[src/rtl/booth_divider.sv]
`default_nettype none
// +--------------------------------------------------------------------------+
// | booth_divider: sequential signed 16/8 restoring divider, one bit per     |
// | cycle on magnitudes, then a sign-fix cycle. Option: DIV_OVF_PRECHECK_EN  |
// | Rev 1.0 - initial release                                                |
// +--------------------------------------------------------------------------+
module booth_divider (
    input  logic        clk,
    input  logic        reset,
    input  logic [15:0] dividend,
    input  logic [7:0]  divisor,
    input  logic        go,
    output logic [7:0]  quot,
    output logic [7:0]  rem,
    output logic        err,
    output logic        over,
    output logic [1:0]  check_state
);

    typedef enum logic [1:0] {
        S_IDLE = 2'd0,
        S_RUN  = 2'd1,
        S_FIX  = 2'd2,
        S_DONE = 2'd3
    } state_t;

    state_t      state_q, state_d;
    logic [15:0] dvd_q,   dvd_d;
    logic [8:0]  dvs_q,   dvs_d;
    logic        sdvd_q,  sdvd_d;
    logic        sdvs_q,  sdvs_d;
    logic [15:0] quo_q,   quo_d;
    logic [8:0]  pr_q,    pr_d;
    logic [3:0]  cnt_q,   cnt_d;
    logic [7:0]  quot_q,  quot_d;
    logic [7:0]  rem_q,   rem_d;
    logic        err_q,   err_d;
    logic        over_q,  over_d;

    logic [15:0] w_dvd_mag;
    logic [8:0]  w_dvs_ext;
    logic [8:0]  w_dvs_mag;
    logic [9:0]  w_pr_shift;
    logic        w_pr_ge;
    logic        w_neg;
    logic        w_ovf;
    logic [7:0]  w_qs;
    logic [7:0]  w_rem_s;
    logic        w_pre_ovf;

    always_comb begin
        w_dvd_mag  = dividend[15] ? (~dividend + 16'd1) : dividend;
        w_dvs_ext  = {divisor[7], divisor};
        w_dvs_mag  = divisor[7] ? (~w_dvs_ext + 9'd1) : w_dvs_ext;
        w_pr_shift = {pr_q, dvd_q[15]};
        w_pr_ge    = w_pr_shift >= {1'b0, dvs_q};
        w_neg      = sdvd_q ^ sdvs_q;
        // A negative result may reach -128, a positive one only +127.
        w_ovf      = w_neg ? (quo_q > 16'd128) : (quo_q > 16'd127);
        w_qs       = w_neg ? (~quo_q[7:0] + 8'd1) : quo_q[7:0];
        w_rem_s    = sdvd_q ? (~pr_q[7:0] + 8'd1) : pr_q[7:0];
`ifdef DIV_OVF_PRECHECK_EN
        w_pre_ovf  = {1'b0, w_dvd_mag[15:8]} >= w_dvs_mag;
`else
        w_pre_ovf  = 1'b0;
`endif
    end

    always_comb begin
        state_d = state_q;
        dvd_d   = dvd_q;
        dvs_d   = dvs_q;
        sdvd_d  = sdvd_q;
        sdvs_d  = sdvs_q;
        quo_d   = quo_q;
        pr_d    = pr_q;
        cnt_d   = cnt_q;
        quot_d  = quot_q;
        rem_d   = rem_q;
        err_d   = err_q;
        over_d  = over_q;

        case (state_q)
            S_IDLE: begin
                over_d = 1'b0;
                if (go) begin
                    sdvd_d = dividend[15];
                    sdvs_d = divisor[7];
                    dvd_d  = w_dvd_mag;
                    dvs_d  = w_dvs_mag;
                    quo_d  = 16'd0;
                    pr_d   = 9'd0;
                    cnt_d  = 4'd15;
                    if ((divisor == 8'd0) || w_pre_ovf) begin
                        state_d = S_DONE;
                        err_d   = 1'b1;
                        quot_d  = 8'd0;
                        rem_d   = 8'd0;
                        over_d  = 1'b1;
                    end else begin
                        state_d = S_RUN;
                    end
                end
            end
            S_RUN: begin
                pr_d  = w_pr_ge ? 9'(w_pr_shift - {1'b0, dvs_q}) : 9'(w_pr_shift);
                quo_d = {quo_q[14:0], w_pr_ge};
                dvd_d = {dvd_q[14:0], 1'b0};
                cnt_d = cnt_q - 4'd1;
                if (cnt_q == 4'd0) begin
                    state_d = S_FIX;
                end
            end
            S_FIX: begin
                if (w_ovf) begin
                    err_d  = 1'b1;
                    quot_d = 8'd0;
                    rem_d  = 8'd0;
                end else begin
                    err_d  = 1'b0;
                    quot_d = w_qs;
                    rem_d  = w_rem_s;
                end
                over_d  = 1'b1;
                state_d = S_DONE;
            end
            S_DONE: begin
                if (!go) begin
                    state_d = S_IDLE;
                    over_d  = 1'b0;
                end
            end
            default: state_d = S_IDLE;
        endcase
    end

    always_ff @(posedge clk) begin
        if (!reset) begin
            state_q <= S_IDLE;
            dvd_q   <= 16'd0;
            dvs_q   <= 9'd0;
            sdvd_q  <= 1'b0;
            sdvs_q  <= 1'b0;
            quo_q   <= 16'd0;
            pr_q    <= 9'd0;
            cnt_q   <= 4'd0;
            quot_q  <= 8'd0;
            rem_q   <= 8'd0;
            err_q   <= 1'b0;
            over_q  <= 1'b0;
        end else begin
            state_q <= state_d;
            dvd_q   <= dvd_d;
            dvs_q   <= dvs_d;
            sdvd_q  <= sdvd_d;
            sdvs_q  <= sdvs_d;
            quo_q   <= quo_d;
            pr_q    <= pr_d;
            cnt_q   <= cnt_d;
            quot_q  <= quot_d;
            rem_q   <= rem_d;
            err_q   <= err_d;
            over_q  <= over_d;
        end
    end

    assign quot        = quot_q;
    assign rem         = rem_q;
    assign err         = err_q;
    assign over        = over_q;
    assign check_state = state_q;

endmodule
`default_nettype wire

[config.mk]
export PLATFORM = asap7
export DESIGN_NAME = booth_divider
export DESIGN_NICKNAME = d
export VERILOG_FILES = /design/src/rtl/booth_divider.sv
export SDC_FILE = /design/constraint.sdc
export NUM_CORES = 1
export LEC_CHECK = 0
export BUFFER_PORTS_ARGS = -buffer_cell BUFx3_ASAP7_75t_R
export CAP_MARGIN = 10
export CORE_ASPECT_RATIO = 1.25
export CORE_MARGIN = 1
export CORE_UTILIZATION = 54
export CORNER = TC
export CTS_CLUSTER_SIZE = 10
export DETAILED_ROUTE_END_ITERATION = 12
export PLACE_DENSITY = 0.86
export SLEW_MARGIN = 40
export SYNTH_ARGS = -nofsm -noshare
export SYNTH_HDL_FRONTEND = slang
export SYNTH_SLANG_ARGS = --single-unit
export TNS_END_PERCENT = 10
[constraint.sdc]
# times in ps, capacitances in fF
create_clock -name clk -period 330 [get_ports clk]
set_clock_uncertainty 10 [all_clocks]
set_input_delay 66 -clock clk [delete_from_list [all_inputs] [get_ports clk]]
set_output_delay 66 -clock clk [all_outputs]
set_load 2 [all_outputs]
==> results.toml, run 1 <==
[outcome]
status = "complete, but fails checks"
violations = "setup timing"

[placed_design]
place_congestion = 0.526
portBuffers = 46
place_hpwl_um = 863

[timing]
finalHoldViolCount = 0
finalSetupViolCount = 7
finalCritPeriodShare_pct = 103
whs_ps = 21.3
max_slew.worst_pin.slew_ps = 184
worst_slack_ps = -9.29
slew_viol_final = 0
rsz0062_at_grt = "true"
fin_crit_ps = 339
max_freq_mhz = 2950
slew_headroom_pct = 42.5

[critical_path]
start_kind = "flop"
ff2ff_setup_slack_ps = -9
r2r-end = "pr_q[6]"
path_common_cell = "MAJx2"
cp_data_required_time_ps = 378
ff2ff_path_depth = 10
crit_chain = "INVx1, AND2x2, FAx1, MAJx2, MAJx2, AOI211x1, BUFx3, OR2x2, AO22x1, OA211x2"
worstPathArrival_ps = 388
crit_slowest_cell = "DFFHQNx1"
critPathCaptureType = "flop"
crit_fanout = 4
cpPeakStageDelay_ps = 56
critPathKind = "flop to flop"
regToRegStartpoint = "dvs_q[0]"

[cts]
path_clk_slew_ps = 23
cts_tree = "done"
clock_tree.buffer_depth = 2
htree_levels = 3
clkSinkCount = 75
cts_hold_buf = 0
insertion_delay_ps = 64
cts_buffers = 9
cts_resized = 0
clock-root-buffer = "BUFx4"

[detailed_routing]
drt-initial-drc-count = 122
m4_wirelength_um = 96
antenna_left = 0
via_per_inst = 7.14
wirelength_m2_um = 412
num_vias = 4655
wl_m3_um = 615
drt-total-wl_mm = 1.15
drtPass1Iterations = 4
drc = 0
wl_per_cell_um = 1.77

[power]
power_per_cell_area_nw_per_um2 = 11500
power.share.switching_pct = 33.0
pwr-share-clk_pct = 23.9
pwr-share-seq_pct = 37.4
p_int_uw = 576
p_comb_share_pct = 38.7
vdd_drop_max_mv = 3.30
power_leakage_nw = 71.7
switching_power_uw = 284

[die]
coreArea_sq_um = 115
pin_count = 47
die_h_um = 14.2
start_util_pct = 55.9
die_x_um = 11.8
die-area_sq_um = 167
rows = 44

[final_layout]
layout.nets = 587
drive_above_1_share_pct = 49.1
final_util_pct = 64.9
area_growth_pct = 16.2
antenna_cells = 0

[synth]
synth_top_area_cell = "DFFHQNx1"
ys_ff_latch = 75
yosys_warnings = 1
ys.flop_type = "DFFHQNx1"
syn_nets = 516
yosys.area.top_type_share_pct = 33.9
seq_area_frac_synth_pct = 33.9
ys_types = 36
avgSynthCellArea_sq_um = 0.132
yosys-top-cells-area = "DFFHQNx1 34%, XNOR2x2 8.2%, OAI22x1 7.9%, AND2x2 6.5%, OA21x2 5.1%"
synth_common_cells = "75 x DFFHQNx1, 48 x AND2x2, 42 x INVx1, 35 x OAI22x1, 33 x XNOR2x2"
synth_cells = 488
synth_most_common_cell = "DFFHQNx1"
synth-async-reset-ratio_pct = 0
synthesis.area_sq_um = 64.5

[grt]
grt_pass1_wl_mm = 1.96
grt_max_degree = 61
grt_pass1_vias = 4525
grt_overflow = 0
grt_usage_pct = 8.86

[hold_path]
holdCritStartpoint = "dividend[14]"
min_path_type = "input port to flop"
min_to = "dvd_q[15]"
hold_depth = 3

[run]
cap_violations = 0
## cell usage in the layout, fill, tap and decap left out, drive strengths merged, types with 3 or more instances in the layout
cell    instances
AND2           48
OR2            12
OAI22          35
NOR2           22
OR5             4
NAND2          18
OA222          10
AND4            4
XOR2            7
OAI21           4
AOI21          12
DFFHQN         75
AOI211          3
XNOR2          33
OR3            13
OA21           32
AO32            3
MAJ             3
BUF           103
AND3           17
OR4             7
INV            49
AO21           20
OA211          19
## layout make-up
class,instances,area [sq um]
Fill cell,577,40.5
Multi-Input combinational cell,337,38.3
Sequential cell,75,21.9
Timing Repair Buffer,90,8.05
Tap cell,88,2.57
Inverter,46,2.10
Clock buffer,13,1.74
Clock inverter,3,0.292
## worst max path at each step
stage	start	endpoint	cells after the start	slack, ps
3_5_place_dp	dividend[2]	dvd_q[14]	8	-24
3_3_place_gp	dividend[2]	dvd_q[14]	8	-21
2_1_floorplan	dvd_q[15]	pr_q[7]	8	-34
4_1_cts	dvs_q[0]	pr_q[6]	10	-5
5_1_grt	dvs_q[0]	pr_q[2]	10	-24
6_report	dvs_q[0]	pr_q[6]	10	-9
## layer usage
metal  GRT usage, %  share of wire (%)
M4             2.37                8.3
M3             19.6                 53
M6                0                  0
M2             18.2                 36
M5             2.60                2.3
M7                0                  0
## stage by stage
step / setup TNS (ps) / area (sq um) / setup slack, ps / total power [mW] / instances
after floorplan: -271 / 64.5 / -33.9 / 0.589 / 488
after global placement: -45.0 / 72.7 / -21.5 / 0.652 / 633
after detailed placement: -71.3 / 72.7 / -24.3 / 0.658 / 633
after CTS: -17.7 / 75.0 / -5.05 / 0.859 / 652
after global routing: -166 / 75.0 / -23.7 / 0.884 / 652
final: -40.6 / 75.0 / -9.29 / 0.859 / 652
## power by group through the flow
stage	clock (mW)	sequential, mW	combinational [mW]
2_1_floorplan	0	0.329	0.261
3_3_place_gp	0	0.332	0.320
3_5_place_dp	0	0.333	0.326
4_1_cts	0.206	0.321	0.332
5_1_grt	0.215	0.322	0.347
6_report	0.205	0.321	0.333
## flip-flops by register name, indices dropped and copies added, names as in the netlist
| name | cells |
|---|---|
| err | 1 |
| quo_q | 16 |
| pr_q | 9 |
| quot | 8 |
| dvd_q | 16 |
| cnt_q | 4 |
| over | 1 |
| sdvs_q | 1 |
| dvs_q | 8 |
| check_state | 2 |
| rem | 8 |
| sdvd_q | 1 |
## worst max-delay path, delay by kind of cell (launching register included)
family	cells	cell delay, ps
compound gates	3	88
buf+inv	2	43
flops	1	56
simple gates	2	52
fa+ha+maj	3	85
## timing repair
action	4_1_cts	5_1_grt
setup buffers	3	0
gates cloned	0	0
pin swaps	4	1
endpoints found under the setup margin	4	9
## cell families after synthesis
logic type / count (synthesis) / share of synthesized area (%)
XOR/XNOR: 40 / 9.96
buffers and inverters: 76 / 6.69
AND/OR/NAND/NOR: 147 / 20.4
adder cells (fa/ha/maj): 4 / 0.926
AO/OA/AOI/OAI: 146 / 28.1
flip-flops: 75 / 33.9
Power figures use the tool's default switching activity.
==> run 2: changes to the inputs <==
- GPL_TIMING_DRIVEN: unset -> 0
==> run 2 against run 1 <==
  * The flow still finishes with violations (setup timing)
  * Power fell by 5.3%
  * Global-route usage is 0.20 points higher
  * Critical path depth did not move
==> results.toml, run 2 (synthesized netlist as in run 1, its figures left out) <==
[timing]
max_slew.worst_pin.slew_ps = 72.0
slew_viol_final = 0
max_freq_mhz = 2960
fin_crit_ps = 338
rsz0062_at_grt = "true"
finalHoldViolCount = 0
slew_headroom_pct = 77.5
whs_ps = 21.9
worst_slack_ps = -7.84
finalSetupViolCount = 6
finalCritPeriodShare_pct = 102

[final_layout]
drive_above_1_share_pct = 49.4
final_cell_mix = "73 x DFFHQNx1, 54 x BUFx3, 47 x AND2x2"
antenna_cells = 0
fin_cells = 645
area_growth_pct = 14.3
seqCellArea_sq_um = 21.9
layout_commonest_cell = "DFFHQNx1"
fillCellCount = 613
multi_input_area_sq_um = 38.5
largestRegisters = "dvd_q: 16 flops, quo_q: 16 flops, pr_q: 9 flops"
layout.nets = 580

[critical_path]
cp_data_required_time_ps = 371
crit_slowest_cell = "DFFHQNx1"
worstPathArrival_ps = 379
start_kind = "flop"
path_common_cell = "MAJx2"
cpPeakStageDelay_ps = 59
crit_chain = "INVx2, AND2x4, FAx1, MAJx2, MAJx2, AOI211x1, BUFx6f, OR4x1, AOI21x1, OA31x2"
regToRegStartpoint = "dvs_q[0]"
crit_fanout = 9
crit_path_start = "dvs_q[0]"
critPathCaptureType = "flop"
critPathKind = "flop to flop"

[power]
power_per_cell_area_nw_per_um2 = 11000
power_leakage_nw = 68.8
vdd_drop_max_mv = 3.30
finalPower_uw = 814

[cts]
cts_tree = "done"
cts_buffers = 9
clkSinkCount = 75
clock_tree.buffer_depth = 2
cts_hold_buf = 0
path_clk_slew_ps = 21
htree_levels = 3
insertion_delay_ps = 63
clock-root-buffer = "BUFx4"

[detailed_routing]
via_per_inst = 6.97
wl_m3_um = 639
drt-total-wl_mm = 1.18
drtPass1Iterations = 4
wl_per_cell_um = 1.83
drt-initial-drc-count = 115
m4_wirelength_um = 97
wirelength_m2_um = 410
antenna_left = 0
drc = 0
num_vias = 4496

[outcome]
status = "complete, but fails checks"
violations = "setup timing"

[die]
die_x_um = 11.8
die_h_um = 14.2
start_util_pct = 55.9
rows = 44
coreArea_sq_um = 115
pin_count = 47
die-area_sq_um = 167

[hold_path]
min_path_type = "input port to flop"
holdCritStartpoint = "dividend[14]"

[placed_design]
place_congestion = 0.552
portBuffers = 45
place_hpwl_um = 898
placed_cells = 621

[grt]
grt_pass1_vias = 4383
grt_pass1_wl_mm = 1.96
grt_usage_pct = 9.06
grt_overflow = 0
grt_max_degree = 12

[run]
cap_violations = 0
## run 2: final cells by class
class                           instances  area share, %
Clock buffer                           15           2.08
Clock inverter                          1         0.0989
Sequential cell                        75           29.7
Multi-Input combinational cell        337           52.2
Tap cell                               88           3.48
Buffer                                 30           3.12
Inverter                               46           2.89
Timing Repair Buffer                   53           6.45
## run 2: worst max-delay path: cells and delay by family, from the launching register on
kind,cells,cell delay (ps)
compound gates,3,65
flops,1,59
simple gates,2,62
fa+ha+maj,3,87
buf+inv,2,42
## run 2: through the flow
step	setup slack (ps)	TNS [ps]	cell area, sq um	util, %
after global routing	-16.7	-76.6	73.7	63.9
after floorplan	-33.9	-271	64.5	-
after detailed placement	-58.8	-984	71.0	61.5
after global placement	-55.8	-896	71.0	61.5
final	-7.84	-24.3	73.7	63.9
after CTS	-1.98	-1.98	73.6	63.7
## run 2: repair_timing
item                                    in CTS  in global routing
pin swaps                                    2                  1
endpoints found under the setup margin      19                 18
setup buffers                                7                  1
gates resized for setup                      8                  2
## run 2: final timing paths
check / end / slack, ps / cells past startpoint
max reg2reg: pr_q[7] / -8 / 10
max: pr_q[7] / -8 / 10
min reg2reg: dvd_q[15] / 58 / 2
min: dvd_q[15] / 22 / 3
## run 2: routing by layer
metal	vias to the layer above	track usage, %	share of wire [%]
M5	0	3.08	2.7
M2	2412	17.9	35
M1	1838	-	-
M6	0	0	0
M4	33	2.45	8.2
M7	-	0	0
M3	213	20.2	54
## run 2: where the power goes
| group | internal (mW) | switching (mW) | total [mW] | leakage, nW |
|---|---|---|---|---|
| logic | 0.159 | 0.166 | 0.325 | 50.2 |
| clock network | 0.0801 | 0.0894 | 0.169 | 1.87 |
| registers | 0.302 | 0.0170 | 0.319 | 16.7 |
| total | 0.542 | 0.273 | 0.814 | 68.8 |
==> run 3: changes to the inputs <==
- PLACE_DENSITY: 0.86 -> 0.74
==> run 3 against run 2 <==
  * The flow still finishes with violations (setup timing)
  * Largest cell class unchanged
  * First-iteration DRC count decreased by 3.5%
  * Register-to-register slack lost 5 ps
  * Sequential share of layout area decreased by 0.20 points
  * Die area is the same
  * Clock power grew 20%
  * Clock-buffer cell count is 3 lower
==> results.toml, run 3 (synthesized netlist as in run 1, its figures left out) <==
[outcome]
status = "complete, but fails checks"
violations = "setup timing"

[cts]
clock-root-buffer = "BUFx4"
path_clk_slew_ps = 24
htree_levels = 3
cts_tree = "done"
clock_tree.buffer_depth = 2
clkSinkCount = 75
insertion_delay_ps = 64
cts_buffers = 9

[timing]
finalHoldViolCount = 0
rsz0062_at_grt = "true"
finalCritPeriodShare_pct = 104
worst_slack_ps = -12.4
slew_headroom_pct = 76.2
fin_crit_ps = 342
max_freq_mhz = 2920
slew_viol_final = 0
max_slew.worst_pin.slew_ps = 76.1
finalSetupViolCount = 7
tns_ps = -60.2

[grt]
busiest_layer = "M3"
grt_pass1_vias = 4319
grt_usage_pct = 9.09
grt_pass1_wl_mm = 1.95
grt_overflow = 0
grt_util_m2_pct = 18.6
use_m4_pct = 2.52
grt_util_m3_pct = 19.5
grt_max_degree = 14

[detailed_routing]
wl_per_cell_um = 1.83
num_vias = 4475
antenna_left = 0
drtPass1Iterations = 4
drt-total-wl_mm = 1.19
via_per_inst = 6.93
drc = 0
drt-initial-drc-count = 111

[critical_path]
path_common_cell = "MAJx2"
r2r-end = "pr_q[0]"
crit_path_start = "dvs_q[0]"
worstPathArrival_ps = 392
critical_path_depth = 10
critPathKind = "flop to flop"
regToRegStartpoint = "dvs_q[0]"
critPathCaptureType = "flop"
cp_data_required_time_ps = 379
crit_slowest_cell = "DFFHQNx1"
cp_top_family = "adder cells"
ff2ff_setup_slack_ps = -12
cpPeakStageDelay_ps = 61
critPathBufInv = 2
crit_chain = "INVx2, AND2x4, FAx1, MAJx2, MAJx2, AOI211x1, BUFx6f, OR3x1, XOR2x1, AO32x1"
endpoint = "pr_q[0]"
crit_fanout = 10
start_kind = "flop"
ff2ff_path_depth = 10

[die]
coreArea_sq_um = 115
rows = 44
die_h_um = 14.2
die_x_um = 11.8
die-area_sq_um = 167
start_util_pct = 55.9
pin_count = 47

[final_layout]
layout.nets = 581
layout_commonest_cell = "DFFHQNx1"
final_area_sq_um = 74.2
largestRegisters = "dvd_q: 16 flops, quo_q: 16 flops, pr_q: 9 flops"
final_util_pct = 64.3
drive_above_1_share_pct = 49.6
antenna_cells = 0
final_cell_mix = "73 x DFFHQNx1, 55 x BUFx3, 47 x AND2x2"
area_growth_pct = 15.0

[power]
vdd_drop_max_mv = 4.06
finalPower_uw = 853
power_per_cell_area_nw_per_um2 = 11500
power_leakage_nw = 69.4

[placed_design]
placed_area_sq_um = 71.0
portBuffers = 45
place_congestion = 0.518
place_ws_ps = -62.7
place_hpwl_um = 913

[run]
cap_violations = 0

[hold_path]
min_path_type = "input port to flop"
[run 3: changes by cell type in the layout (fill, tap and decap cells not counted), sizes merged]
cell  previous run  this run
INV             47        50
BUF             98        96
[run 3: routing by layer]
| layer | routed length (um) | up-vias |
|---|---|---|
| M1 | - | 1840 |
| M2 | 449 | 2448 |
| M3 | 623 | 163 |
| M4 | 80 | 24 |
| M5 | 32 | 0 |
| M6 | 0 | 0 |
| M7 | 0 | - |
[run 3: worst register-to-register path: stages, from the launching register on]
cell and delay [ps]:
DFFHQNx1 61, INVx2 15, AND2x4 22, FAx1 32, MAJx2 33, MAJx2 27
AOI211x1 21, BUFx6f 27, OR3x1 35, XOR2x1 26, AO32x1 30
[run 3: worst min-delay path by stage]
stage	from	to	slack, ps	depth (start not counted)
floorplan	dvd_q[14]	dvd_q[15]	56	2
global placement	dvd_q[14]	dvd_q[15]	57	2
detailed placement	dvd_q[14]	dvd_q[15]	58	2
CTS	dividend[14]	dvd_q[15]	19	3
global route	dividend[14]	dvd_q[15]	17	3
finish	dividend[14]	dvd_q[15]	20	3
[run 3: layout make-up]
class                      instances  area, sq um
sequential                        75         21.9
tap                               88         2.57
timing repair buffer              54         4.78
clock inverter                     4        0.350
clock buffer                      12         1.63
inverter                          46         2.13
fill                             647         41.2
multi-input combinational        337         38.6
buffer                            30         2.29
[run 3: metrics by stage]
stage	cells	hold WS, ps
after floorplan	488	55.9
after global placement	621	57.5
after detailed placement	621	58.1
after CTS	644	18.6
after global routing	646	17.0
final	646	19.9
[run 3: repair_timing]
action                     in CTS  in global routing
setup buffers                   7                  2
setup endpoints to repair      19                 18
pin swaps                       1                  4
gates resized for setup         7                  3
hold buffers                    0                  0
[run 3: where the power goes]
part / switching [mW] / internal [mW] / total (mW)
Combinational: 0.166 / 0.164 / 0.331
Clock: 0.101 / 0.101 / 0.202
Sequential: 0.0179 / 0.302 / 0.320
Total: 0.285 / 0.567 / 0.853
